## src/rtl/fac_bus_master_pkg.sv

```systemverilog
// Shared types for the factorial bus master: FSM state encoding,
// core register offsets, address limits and the per-state bus decode.
package fac_bus_master_pkg;

  typedef enum logic [3:0] {
    S_IDLE,
    S_REQ,
    S_W_CLR1,
    S_W_CLR0,
    S_W_OPR,
    S_W_IEN,
    S_W_GO,
    S_WAIT_INT,
    S_R_H,
    S_R_L,
    S_W_ML,
    S_W_MH,
    S_W_FIN,
    S_W_FIN0,
    S_DONE
  } state_e;

  localparam logic [15:0] OFF_OPSTART = 16'h0000;
  localparam logic [15:0] OFF_OPCLEAR = 16'h0008;
  localparam logic [15:0] OFF_OPDONE  = 16'h0010;
  localparam logic [15:0] OFF_INTREN  = 16'h0018;
  localparam logic [15:0] OFF_OPERAND = 16'h0020;
  localparam logic [15:0] OFF_RES_H   = 16'h0028;
  localparam logic [15:0] OFF_RES_L   = 16'h0030;

  localparam logic [15:0] FAC_BASE_DEF = 16'h7000;
  localparam logic [15:0] MEM_TOP      = 16'h07FF;

  typedef struct packed {
    logic        req;
    logic        wr;
    logic [15:0] addr;
    logic [63:0] dout;
  } bus_t;

  // Bus pins presented while sitting in state s.
  // Reads always drive dout=0.
  function automatic bus_t bus_for(
    input state_e      s,
    input logic [15:0] base,
    input logic [63:0] n,
    input logic [15:0] dst,
    input logic [63:0] rh,
    input logic [63:0] rl
  );
    bus_t b;
    b     = '0;
    b.req = !(s inside {S_IDLE, S_DONE});
    case (s)
      S_W_CLR1, S_W_FIN: begin
        b.wr   = 1'b1;
        b.addr = base + OFF_OPCLEAR;
        b.dout = 64'd1;
      end
      S_W_CLR0, S_W_FIN0: begin
        b.wr   = 1'b1;
        b.addr = base + OFF_OPCLEAR;
      end
      S_W_OPR: begin
        b.wr   = 1'b1;
        b.addr = base + OFF_OPERAND;
        b.dout = n;
      end
      S_W_IEN: begin
        b.wr   = 1'b1;
        b.addr = base + OFF_INTREN;
        b.dout = 64'd1;
      end
      S_W_GO: begin
        b.wr   = 1'b1;
        b.addr = base + OFF_OPSTART;
        b.dout = 64'd1;
      end
      S_WAIT_INT: b.addr = base + OFF_OPDONE;
      S_R_H:      b.addr = base + OFF_RES_H;
      S_R_L:      b.addr = base + OFF_RES_L;
      S_W_ML: begin
        b.wr   = 1'b1;
        b.addr = dst;
        b.dout = rl;
      end
      S_W_MH: begin
        b.wr   = 1'b1;
        b.addr = dst + 16'd1;
        b.dout = rh;
      end
      default: ;
    endcase
    return b;
  endfunction

endpackage

```

## src/rtl/fac_bus_master_timer.sv

```systemverilog
// fbm_timer: loadable up-counter with enable, saturating at LIMIT.
// Ports: clk, reset_n, load_i (clear), en_i (count), expire_o.
module fbm_timer #(
  parameter int unsigned LIMIT = 4096,
  localparam int unsigned W = $clog2(LIMIT + 1)
) (
  input  logic clk,
  input  logic reset_n,
  input  logic load_i,
  input  logic en_i,
  output logic expire_o
);

  logic [W-1:0] cnt_q;

  always_ff @(posedge clk or negedge reset_n) begin
    if (!reset_n) begin
      cnt_q <= '0;
    end else if (load_i) begin
      cnt_q <= '0;
    end else if (en_i && cnt_q != W'(LIMIT)) begin
      cnt_q <= cnt_q + W'(1);
    end
  end

  // High in the cycle whose enabled count reaches LIMIT.
  assign expire_o = (cnt_q == W'(LIMIT - 1));

endmodule

```

## src/rtl/fac_bus_master.sv

```systemverilog
// Bus master that runs one factorial job on the core at FAC_BASE and
// stores the 128-bit result to memory at dst_addr / dst_addr+1.
// Inputs: clk, reset_n, start, n_in, dst_addr, m_grant, m_din, interrupt.
// Outputs: m_req/m_wr/m_addr/m_dout (bus), busy, done, error,
// result_h/result_l.
module fac_bus_master
  import fac_bus_master_pkg::*;
#(
  parameter int unsigned TIMEOUT  = 4096,
  parameter logic [15:0] FAC_BASE = FAC_BASE_DEF
) (
  input  logic        clk,
  input  logic        reset_n,
  input  logic        start,
  input  logic [63:0] n_in,
  input  logic [15:0] dst_addr,
  input  logic        m_grant,
  input  logic [63:0] m_din,
  input  logic        interrupt,
  output logic        m_req,
  output logic        m_wr,
  output logic [15:0] m_addr,
  output logic [63:0] m_dout,
  output logic        busy,
  output logic        done,
  output logic        error,
  output logic [63:0] result_h,
  output logic [63:0] result_l
);

  state_e      state_q, state_d;
  logic        rd_ph_q, rd_ph_d;
  logic [63:0] n_q, n_d;
  logic [15:0] dst_q, dst_d;
  logic [63:0] rh_q, rh_d;
  logic [63:0] rl_q, rl_d;
  logic        err_q, err_d;
  logic        busy_q, done_q;
  bus_t        bus_q;
  logic        tmr_load, tmr_en, tmr_exp;

  fbm_timer #(.LIMIT(TIMEOUT)) u_timer (
    .clk      (clk),
    .reset_n  (reset_n),
    .load_i   (tmr_load),
    .en_i     (tmr_en),
    .expire_o (tmr_exp)
  );

  // Every non-idle state is a bus access, so a missing grant
  // simply holds the state and everything derived from it.
  always_comb begin
    state_d  = state_q;
    rd_ph_d  = rd_ph_q;
    n_d      = n_q;
    dst_d    = dst_q;
    rh_d     = rh_q;
    rl_d     = rl_q;
    err_d    = err_q;
    tmr_load = 1'b0;
    tmr_en   = 1'b0;
    unique case (state_q)
      S_IDLE: begin
        if (start) begin
          err_d = 1'b0;
          if (dst_addr > (MEM_TOP - 16'd1)) begin
            err_d = 1'b1;
          end else begin
            state_d = S_REQ;
            n_d     = n_in;
            dst_d   = dst_addr;
          end
        end
      end
      S_REQ:    if (m_grant) state_d = S_W_CLR1;
      S_W_CLR1: if (m_grant) state_d = S_W_CLR0;
      S_W_CLR0: if (m_grant) state_d = S_W_OPR;
      S_W_OPR:  if (m_grant) state_d = S_W_IEN;
      S_W_IEN:  if (m_grant) state_d = S_W_GO;
      S_W_GO: begin
        if (m_grant) begin
          state_d  = S_WAIT_INT;
          tmr_load = 1'b1;
        end
      end
      S_WAIT_INT: begin
        if (m_grant) begin
          if (interrupt) begin
            state_d = S_R_H;
          end else begin
            tmr_en = 1'b1;
            if (tmr_exp) begin
              err_d   = 1'b1;
              state_d = S_W_FIN;
            end
          end
        end
      end
      // Reads take two granted cycles; data is taken on the second.
      S_R_H: begin
        if (m_grant) begin
          rd_ph_d = !rd_ph_q;
          if (rd_ph_q) begin
            rh_d    = m_din;
            state_d = S_R_L;
          end
        end
      end
      S_R_L: begin
        if (m_grant) begin
          rd_ph_d = !rd_ph_q;
          if (rd_ph_q) begin
            rl_d    = m_din;
            state_d = S_W_ML;
          end
        end
      end
      S_W_ML:  if (m_grant) state_d = S_W_MH;
      S_W_MH:  if (m_grant) state_d = S_W_FIN;
      S_W_FIN: if (m_grant) state_d = S_W_FIN0;
      // A timed-out job reaches here with error set and skips DONE.
      S_W_FIN0: if (m_grant) state_d = err_q ? S_IDLE : S_DONE;
      S_DONE:   state_d = S_IDLE;
      default:  state_d = S_IDLE;
    endcase
  end

  always_ff @(posedge clk or negedge reset_n) begin
    if (!reset_n) begin
      state_q <= S_IDLE;
      rd_ph_q <= 1'b0;
      n_q     <= '0;
      dst_q   <= '0;
      rh_q    <= '0;
      rl_q    <= '0;
      err_q   <= 1'b0;
      busy_q  <= 1'b0;
      done_q  <= 1'b0;
      bus_q   <= '0;
    end else begin
      state_q <= state_d;
      rd_ph_q <= rd_ph_d;
      n_q     <= n_d;
      dst_q   <= dst_d;
      rh_q    <= rh_d;
      rl_q    <= rl_d;
      err_q   <= err_d;
      busy_q  <= (state_d != S_IDLE);
      done_q  <= (state_d == S_DONE);
      bus_q   <= bus_for(state_d, FAC_BASE, n_d, dst_d, rh_d, rl_d);
    end
  end

  assign m_req    = bus_q.req;
  assign m_wr     = bus_q.wr;
  assign m_addr   = bus_q.addr;
  assign m_dout   = bus_q.dout;
  assign busy     = busy_q;
  assign done     = done_q;
  assign error    = err_q;
  assign result_h = rh_q;
  assign result_l = rl_q;

endmodule

```

## config.mk

```make
export PLATFORM = ihp-sg13g2
export DESIGN_NAME = fac_bus_master
export DESIGN_NICKNAME = d
export VERILOG_FILES = /design/src/rtl/fac_bus_master_pkg.sv /design/src/rtl/fac_bus_master_timer.sv /design/src/rtl/fac_bus_master.sv
export SDC_FILE = /design/constraint.sdc
export NUM_CORES = 1
export LEC_CHECK = 0
export BUFFER_PORTS_ARGS = -buffer_cell sg13g2_buf_2
export CORE_MARGIN = 20
export CORE_UTILIZATION = 50
export DETAILED_ROUTE_END_ITERATION = 12
export GPL_TIMING_DRIVEN = 0
export HOLD_SLACK_MARGIN = 0.12
export PLACE_DENSITY_LB_ADDON = 0.08
export SYNTH_ARGS = -nofsm -noshare
export SYNTH_HDL_FRONTEND = slang
export SYNTH_HIERARCHICAL = 1
export SYNTH_SLANG_ARGS = --single-unit
```

## constraint.sdc

```tcl
create_clock -name clk -period 3.57 [get_ports clk]
set_input_delay 0.714 -clock clk [delete_from_list [all_inputs] [get_ports clk]]
set_output_delay 0.714 -clock clk [all_outputs]
set_load 0.05 [all_outputs]
```

After elaboration in Yosys (flattened, before gate mapping)

Cells that the tools add are included.

Magnitude comparators: 1
Reduce and logical (&&, ||, !) cells: 15
Add/sub/neg operators: 2
Eq/ne operators: 32
Muxes and demuxes: 49

Operators with widths:

| operator                                              | number |
|---|---|
| two-way mux 64 bit                                    | 9 |
| case mux 64 bit (4 select lines)                      | 1 |
| case mux 16 bit (9 select lines)                      | 1 |
| two-way mux 4 bit                                     | 20 |
| case mux 4 bit (14 select lines)                      | 1 |
| == test 4 bit (second input constant)                 | 13 |
| two-way mux 16 bit                                    | 3 |
| == test 4 x 3 -> 1 bit (second input constant)        | 8 |
| two-way mux 13 bit                                    | 2 |
| adder 16 x 1 -> 16 bit (second input constant)        | 1 |
| == test 4 x 2 -> 1 bit (second input constant)        | 4 |
| > comparator 16 x 11 -> 1 bit (second input constant) | 1 |
| adder 13 x 1 -> 13 bit (second input constant)        | 1 |
| == test 13 x 12 -> 1 bit (second input constant)      | 1 |
| inequality test 13 bit (second input constant)        | 1 |
| two-way mux 1 bit                                     | 11 |
| OR reduction 9 bit                                    | 1 |
| logical NOT 4 bit                                     | 2 |
| inequality test 2 bit (second input constant)         | 4 |
| OR reduction 4 bit                                    | 2 |
| nonzero test 2 bit                                    | 3 |
| AND reduction 5 bit                                   | 1 |
| == test 4 x 1 -> 1 bit (second input constant)        | 1 |
| nonzero test 4 bit                                    | 1 |
| 5 further kinds                                       | 6 |

Output and inout bits: 213
Word-level logic and storage cells: 113
Input bits: 149
Register bits: 311

Logic depth before layout (Yosys ltp)

Gate-level depths: netlist (run 1).

Depth in word-level cells: 8
Gate-level depth with buffers: 13
Depth with buffers taken out: 10

Hierarchy

Netlist (run 1), hierarchy kept.

Modules (own cells, without submodules):

| module         | area each (um2) | cells each | sequential area each (um2) | instances |
|---|---|---|---|---|
| fac_bus_master | 23949.2         | 969        | 14598.7                    | 1 |
| fbm_timer      | 1232.0          | 74         | 636.9                      | 1 |

Least setup slack after synthesis (run 1)

No wires, ideal clock.

Path type: input to register
Start point: input port dst_addr[14]
End point: register bus_q (netlist bit m_addr[4])
Arrival: 1815 ps
Stages on the path: 10
Path buffers: 3
Slack: 1622 ps
Cell sequence: nor4_1 > nor2b_1 > buf_8 > nand3_1 > buf_8 > mux2_1 > buf_1 > a21oi_1 > o21ai_1 > nand4_1

RTL lines:

| what                             | line                     | text |
|---|---|---|
| start: declaration               | fac_bus_master.sv:16     | `input logic [15:0] dst_addr,` |
| > comparator 16 x 11 -> 1 bit    | fac_bus_master.sv:66     | `if (dst_addr > (MEM_TOP - 16'd1)) begin` |
| two-way mux 16 bit               | fac_bus_master.sv:66     |  |
| two-way mux 16 bit               | fac_bus_master.sv:64     | `if (start) begin` |
| two-way mux 16 bit               | fac_bus_master.sv:62     | `unique case (state_q)` |
| net dst_d[3]                     | fac_bus_master.sv:34     | `logic [15:0] dst_q, dst_d;` |
| adder 16 x 1 -> 16 bit           | fac_bus_master_pkg.sv:89 | `b.addr = dst + 16'd1;` |
| case mux 16 bit (9 select lines) | fac_bus_master_pkg.sv:54 | `case (s)` |
| end signal: assignment           | fac_bus_master.sv:150    | `bus_q <= bus_for(state_d, FAC_BASE, n_d, dst_d, rh_d, rl_d);` |
| end: declaration                 | fac_bus_master.sv:39     | `bus_t bus_q;` |

The timed path passes the listed nets, and every way through them passes these cells.
A chain may end at the register's enable or synchronous reset.

Worst setup path in the final report (run 1)

Start point: register u_timer.cnt_q[8]
End point: register bus_q (netlist bit m_dout[61])

Cells in the longest elaborated chain, start to end: 8

Ends and longest elaborated chain:

| what                                                 | line                       | text |
|---|---|---|
| start: declaration                                   | fac_bus_master_timer.sv:14 | `logic [W-1:0] cnt_q;` |
| start signal: assignment                             | fac_bus_master_timer.sv:22 | `cnt_q <= cnt_q + W'(1);` |
| == test 13 x 12 -> 1 bit *                           | fac_bus_master_timer.sv:27 | `assign expire_o = (cnt_q == W'(LIMIT - 1));` |
| net tmr_exp                                          | fac_bus_master.sv:40       | `logic tmr_load, tmr_en, tmr_exp;` |
| two-way mux 4 bit *                                  | fac_bus_master.sv:92       | `if (tmr_exp) begin` |
| two-way mux 4 bit *                                  | fac_bus_master.sv:88       | `if (interrupt) begin` |
| two-way mux 4 bit *                                  | fac_bus_master.sv:87       | `if (m_grant) begin` |
| case mux 4 bit (14 select lines) *                   | fac_bus_master.sv:62       |  |
| net state_d[0]                                       | fac_bus_master.sv:31       | `state_e state_q, state_d;` |
| == test 4 x 3 -> 1 bit, or another cell as far along | fac_bus_master_pkg.sv:54   |  |
| OR reduction 4 bit (no source line)                  | -                          |  |
| case mux 64 bit (4 select lines) *                   | fac_bus_master_pkg.sv:54   |  |

Mark *: on every way through the listed nets, which the timed path passes. The rest lies on a longest branch.

==> results.yml, run 1 <==
final_layout:
  multi_input_area_um2: 8540
  area_growth_pct: 24.4
  fillCellCount: 2320
  instances_no_fill: 1568
  nNetsFinal: 1717
  drive_gt1_frac: 0.473
  regArea_um2: 15200
  antenna_cells: 0
logic_synthesis:
  synthCells: 1043
  netlist_area_um2: 25200
  synth_ff_type: "dfrbpq_1"
  ys_seq_area_frac: 0.605
  syn_nets: 1192
  yosysWarnings: 4
  ys_seq_elements: 311
  synth.avg_cell_area_um2: 24.1
  ys_types: 41
drt:
  drt_wl_total_mm: 60.0
  detail-route-antenna-nets: 0
  initialDrtViolationCount: 489
  wl_per_cell_um: 38.3
  via_count: 9867
  dr.pass1.iters: 5
  routed_via_density: 6.29
  drc: 0
worst_hold_path:
  min_path_cells: 1
  hp-class: "flip-flop to flip-flop"
  hp-start: "dst_q[15]"
  whs_endpoint: "dst_q[15]"
die:
  coreArea_um2: 49100
  fp.dieH_um: 264
  top_level_ports: 362
  die_w_um: 264
  taps: 0
  initial_core_util: 0.512
  std_cell_rows: 58
  design.die.area_um2: 69900
clock_tree:
  path_clk_slew_ns: 0.03
  cts_num_sinks: 311
  numCtsBuffers: 48
  clockBufferDepth: 3
  cts_resized: 0
  hold_buffers: 0
  clk_latency_ns: 0.31
  clock-root-buffer: "buf_8"
  htree_levels: 3
  cts_tree: "built"
  post-cts-setup-buffer-count: 0
flow_run:
  maxCapViolations: 0
grt:
  track_usage: 0.110
  grt_pass1_wl_mm: 85.6
  antenna_found_initial: 0
  grt_pass1_vias: 10700
  overflow: 0
  grt_start_max_net_pins: 9
critical_path:
  cp-end-kind: "flip-flop"
  r2r-end: "m_dout[61]"
  r2r-start: "u_timer/cnt_q[8]"
  arrival_ns: 3.18
  criticalPathCategory: "flip-flop to flip-flop"
  reg2reg_depth: 14
  crit_fanout: 8
  worst_setup_path_start_kind: "flip-flop"
  critical_path_required_ns: 3.76
  reg2reg_slack_ns: 0.57
sta:
  setup_tns_ns: 0
  drv_fanout: 0
  maxSlewViolCount: 0
  grt_setup_unrepaired: "false"
  slew_headroom: 0.786
  setup_ws_ns: 0.574
  max_freq_ghz: 0.334
  skew_ns: 0.00916
  finalCritPeriodShare: 0.839
  period_minus_slack_ns: 3.00
  whs_ns: 0.285
  setup_violations: 0
  finalHoldViolations: 0
  worst_pin_slew_ns: 0.536
placement:
  gp_congestion: 0.575
  placed_cells: 1518
  place_ws_ns: 0.361
  hpwl_mm: 48.4
  portBuffers: 361
status:
  status: "completed"
pwr:
  totalPowerFinal_mw: 10.7
  p_leak_nw: 1380
  ir_worst_vdd_v: 0.00468
  power_density_nw_per_um2: 341
## flip-flops by register name, indices dropped and copies added (netlist names)
| signal | cells |
|---|---|
| m_dout | 64 |
| n_q | 64 |
| result_h | 64 |
| result_l | 64 |
| dst_q | 16 |
| m_addr | 16 |
| u_timer/cnt_q | 13 |
| state_q | 4 |
| busy | 1 |
| done | 1 |
| error | 1 |
| m_req | 1 |
| m_wr | 1 |
| rd_ph_q | 1 |
## where the power goes
part	internal, mW	total (mW)	switching (mW)
Clock	1.81	2.80	0.993
Sequential	5.46	5.61	0.151
Combinational	0.914	2.26	1.35
Total	8.18	10.7	2.49
## routing by layer
layer	vias to the layer above	wire length [um]	global-route usage
Metal1	4983	-	-
Metal2	4726	30000	0.256
Metal3	154	28600	0.187
Metal4	4	1410	0.00342
Metal5	-	18	0
## synthesized netlist by cell type (10+ instances only)
master / number / area share
buf_8: 24 / 0.022
buf_2: 20 / 0.0072
mux2_1: 72 / 0.052
nand3_1: 22 / 0.0079
nand2_2: 123 / 0.053
o21ai_1: 29 / 0.010
nor3_1: 10 / 0.0036
and2_1: 13 / 0.0047
nor2_1: 24 / 0.0069
nand2_1: 24 / 0.0069
buf_1: 11 / 0.0032
buf_4: 11 / 0.0063
a22oi_1: 72 / 0.031
mux2_2: 136 / 0.11
dfrbpq_1: 311 / 0.61
nand4_1: 12 / 0.0052
inv_1: 14 / 0.0030
a21oi_1: 20 / 0.0072
## cell families (layout without fill, tap and decap cells)
group / after synthesis / in the layout / share of synthesized area
DFF: 311 / 311 / 0.605
AOI/OAI and AO/OA: 129 / 129 / 0.0530
muxes: 208 / 208 / 0.160
and+or+nand+nor: 290 / 290 / 0.118
xor gates and xnor gates: 15 / 15 / 0.00865
buffers and inverters: 90 / 615 / 0.0560
## through the flow
| step | util | instance area [um^2] |
|---|---|---|
| final | 0.637 | 31300 |
| after global routing | 0.637 | 31300 |
| after CTS | 0.637 | 31300 |
| after detailed placement | 0.596 | 29300 |
| after global placement | 0.579 | 28500 |
| after floorplan | - | 25200 |
## critical path: stages, from the launching register on
cell	delay, ns
dfrbpq_1	0.22
nand4_1	0.18
or2_1	0.17
nor4_1	0.26
o21ai_1	0.16
or2_1	0.14
a221oi_1	0.20
nand2_2	0.16
nor4_2	0.22
buf_8	0.13
buf_1	0.42
buf_16	0.19
buf_1	0.22
nand2_2	0.14
nand2_2	0.05
## placed cells by master, fill, tap and decap left out, types with 9 or more instances in the layout
cell type / count
nand3_1: 22
dfrbpq_1: 311
a21oi_1: 20
buf_1: 125
mux2_1: 72
buf_16: 47
nor2_1: 24
nand4_1: 12
inv_1: 15
a22oi_1: 72
and2_1: 13
buf_2: 381
buf_8: 33
nand2_2: 123
nor3_1: 10
mux2_2: 136
and3_1: 9
nand2_1: 24
o21ai_1: 29
xnor2_1: 9
buf_4: 11
## cell type report
| class | instances | share of cell area |
|---|---|---|
| Sequential cell | 311 | 0.486 |
| Multi-Input combinational cell | 642 | 0.273 |
| Timing Repair Buffer | 475 | 0.131 |
| Clock buffer | 49 | 0.0647 |
| Buffer | 74 | 0.0421 |
| Inverter | 16 | 0.00290 |
| Clock inverter | 1 | 0.000174 |
## how the worst max path moves through the flow
stage	start	endpoint	cells after the start
after global routing	u_timer/cnt_q[10]	m_dout[38]	14
final	u_timer/cnt_q[8]	m_dout[61]	14
after floorplan	dst_addr[14]	m_addr[4]	10
after detailed placement	m_grant	m_dout[61]	14
after CTS	u_timer/cnt_q[8]	m_dout[61]	14
after global placement	reset_n	result_h[6]	1
Power figures use the tool's default switching activity.
==> run 2, diff against run 1 <==
Settings changed: CORE_UTILIZATION 50 to 49.
Clock period 3.57 ns to 2.7 ns, I/O delays scaled along.
==> run 2 against run 1 <==
Compared with the run above: total power is 33% higher; wire length grew 1.3%; clock skew up 0.0050 ns; global-route usage barely moved; first-iteration DRC count increased by 1.4%; core utilization decreased by 1.5 points; register-to-register slack worse by 0.31 ns; final cell count unchanged; critical endpoint unchanged; largest power group unchanged.
==> results.yml, run 2 (synthesized netlist as in run 1, its figures left out) <==
clock_tree:
  cts_tree: "built"
  path_clk_slew_ns: 0.03
  cts_num_sinks: 311
  htree_levels: 3
  hold_buffers: 0
  clock-root-buffer: "buf_8"
  clk_latency_ns: 0.32
  numCtsBuffers: 48
  clockBufferDepth: 3
sta:
  setup_violations: 0
  skew_ns: 0.0142
  maxSlewViolCount: 0
  slew_headroom: 0.840
  worst_pin_slew_ns: 0.401
  grt_setup_unrepaired: "false"
  period_minus_slack_ns: 2.44
  max_freq_ghz: 0.410
  finalCritPeriodShare: 0.903
  finalHoldViolations: 0
  whs_ns: 0.287
  drv_fanout: 0
critical_path:
  cp-end-kind: "flip-flop"
  worst_setup_path_start_kind: "flip-flop"
  critical_path_required_ns: 2.89
  crit_chain: "nand4_1, or2_1, nor4_2, o21ai_1, or2_1, a221oi_1, buf_2, nand2_2, nor4_2, buf_8, buf_4, buf_16, buf_2, nand2_2, nand2_2"
  arrival_ns: 2.63
  cp_slowest_stage_delay_ns: 0.22
  cp_common_cell: "nand2_2"
  slowest_stage: "dfrbpq_1"
  crit_fanout: 8
  criticalPathCategory: "flip-flop to flip-flop"
drt:
  detail-route-antenna-nets: 0
  drc: 0
  initialDrtViolationCount: 496
  wl_per_cell_um: 38.8
  dr.pass1.iters: 4
  routed_via_density: 6.27
  drt_wl_total_mm: 60.8
  via_count: 9830
final_layout:
  drive_gt1_frac: 0.483
  layout_common_cells: "394 x buf_2, 311 x dfrbpq_1, 136 x mux2_2"
  area_growth_pct: 24.6
  final_common_cell: "buf_2"
  nNetsFinal: 1717
  antenna_cells: 0
pwr:
  power_density_nw_per_um2: 451
  ir_worst_vdd_v: 0.0115
  p_leak_nw: 1460
  totalPowerFinal_mw: 14.2
die:
  coreArea_um2: 50400
  std_cell_rows: 59
  top_level_ports: 362
  design.die.area_um2: 71100
  die_w_um: 267
  taps: 0
  fp.dieH_um: 267
  initial_core_util: 0.499
worst_hold_path:
  hp-class: "flip-flop to flip-flop"
grt:
  grt_pass1_vias: 10800
  antenna_found_initial: 0
  grt_pass1_wl_mm: 87.5
  overflow: 0
  track_usage: 0.109
  grt_start_max_net_pins: 9
placement:
  portBuffers: 361
  hpwl_mm: 49.0
  gp_congestion: 0.601
status:
  status: "completed"
flow_run:
  maxCapViolations: 0
==> run 2: cell count changes in the layout (fill, tap and decap cells not counted) <==
cell,previous run,this run
buf_1,125,110
buf_2,381,394
buf_4,11,13
nor4_1,6,5
nor4_2,2,3
==> run 2: per-layer routing <==
| layer | vias to the layer above | wire length, um | global-route usage |
|---|---|---|---|
| Metal1 | 4977 | - | - |
| Metal2 | 4744 | 30600 | 0.254 |
| Metal3 | 109 | 29300 | 0.190 |
| Metal4 | 0 | 883 | 0 |
| Metal5 | - | 0 | 0 |
==> run 2: power breakdown <==
part,total [mW],internal [mW],switching [mW]
logic,3.02,1.22,1.80
clock network,3.71,2.39,1.32
registers,7.42,7.22,0.201
==> run 2: final cells by class <==
type | instances | area (um^2)
flip-flops and latches | 311 | 15200
fillers | 2434 | 19100
clock inverters | 1 | 5.44
repair buffers | 475 | 4140
plain buffers | 74 | 1320
clock buffers | 49 | 2030
multi-input cells | 642 | 8550
inverters | 16 | 90.7
==> run 2: final timing paths <==
| path | start | to | slack [ns] | depth (start not counted) |
|---|---|---|---|---|
| worst max-delay path | u_timer/cnt_q[8] | m_dout[61] | 0.26 | 15 |
| worst min-delay path | dst_q[15] | dst_q[15] | 0.29 | 1 |
| worst max register to register | u_timer/cnt_q[8] | m_dout[61] | 0.26 | 15 |
| worst min register to register | dst_q[15] | dst_q[15] | 0.29 | 1 |
| max in group asynchronous | reset_n | result_h[2] | 1.31 | 5 |
| min in group asynchronous | reset_n | result_l[21] | 0.69 | 2 |
==> run 2: worst max-delay path: cells and delay by family (launching register included) <==
kind                   cells  cell delay [ns]
AOI/OAI and AO/OA          2             0.26
buffers and inverters      5             0.73
and+or+nand+nor            8             1.12
DFF                        1             0.22
==> run 2: timing repair <==
| item | in CTS | in global routing |
|---|---|---|
| pin swaps | 0 | 2 |
| setup endpoints to repair | 69 | 66 |
| gates resized for setup | 8 | 9 |
| setup buffers | 0 | 3 |
==> run 2: through the flow <==
stage / setup slack, ns / setup TNS, ns / cells / utilization / instance area, um^2
final: 0.262 / 0 / 1568 / 0.622 / 31400
after global routing: 0.0394 / 0 / 1568 / 0.622 / 31400
after CTS: 0.00382 / 0 / 1565 / 0.621 / 31300
after detailed placement: -0.406 / -17.16 / 1515 / 0.580 / 29300
after global placement: -1.88 / -542.33 / 1404 / 0.564 / 28500
after floorplan: 0.867 / 0 / 1043 / - / 25200
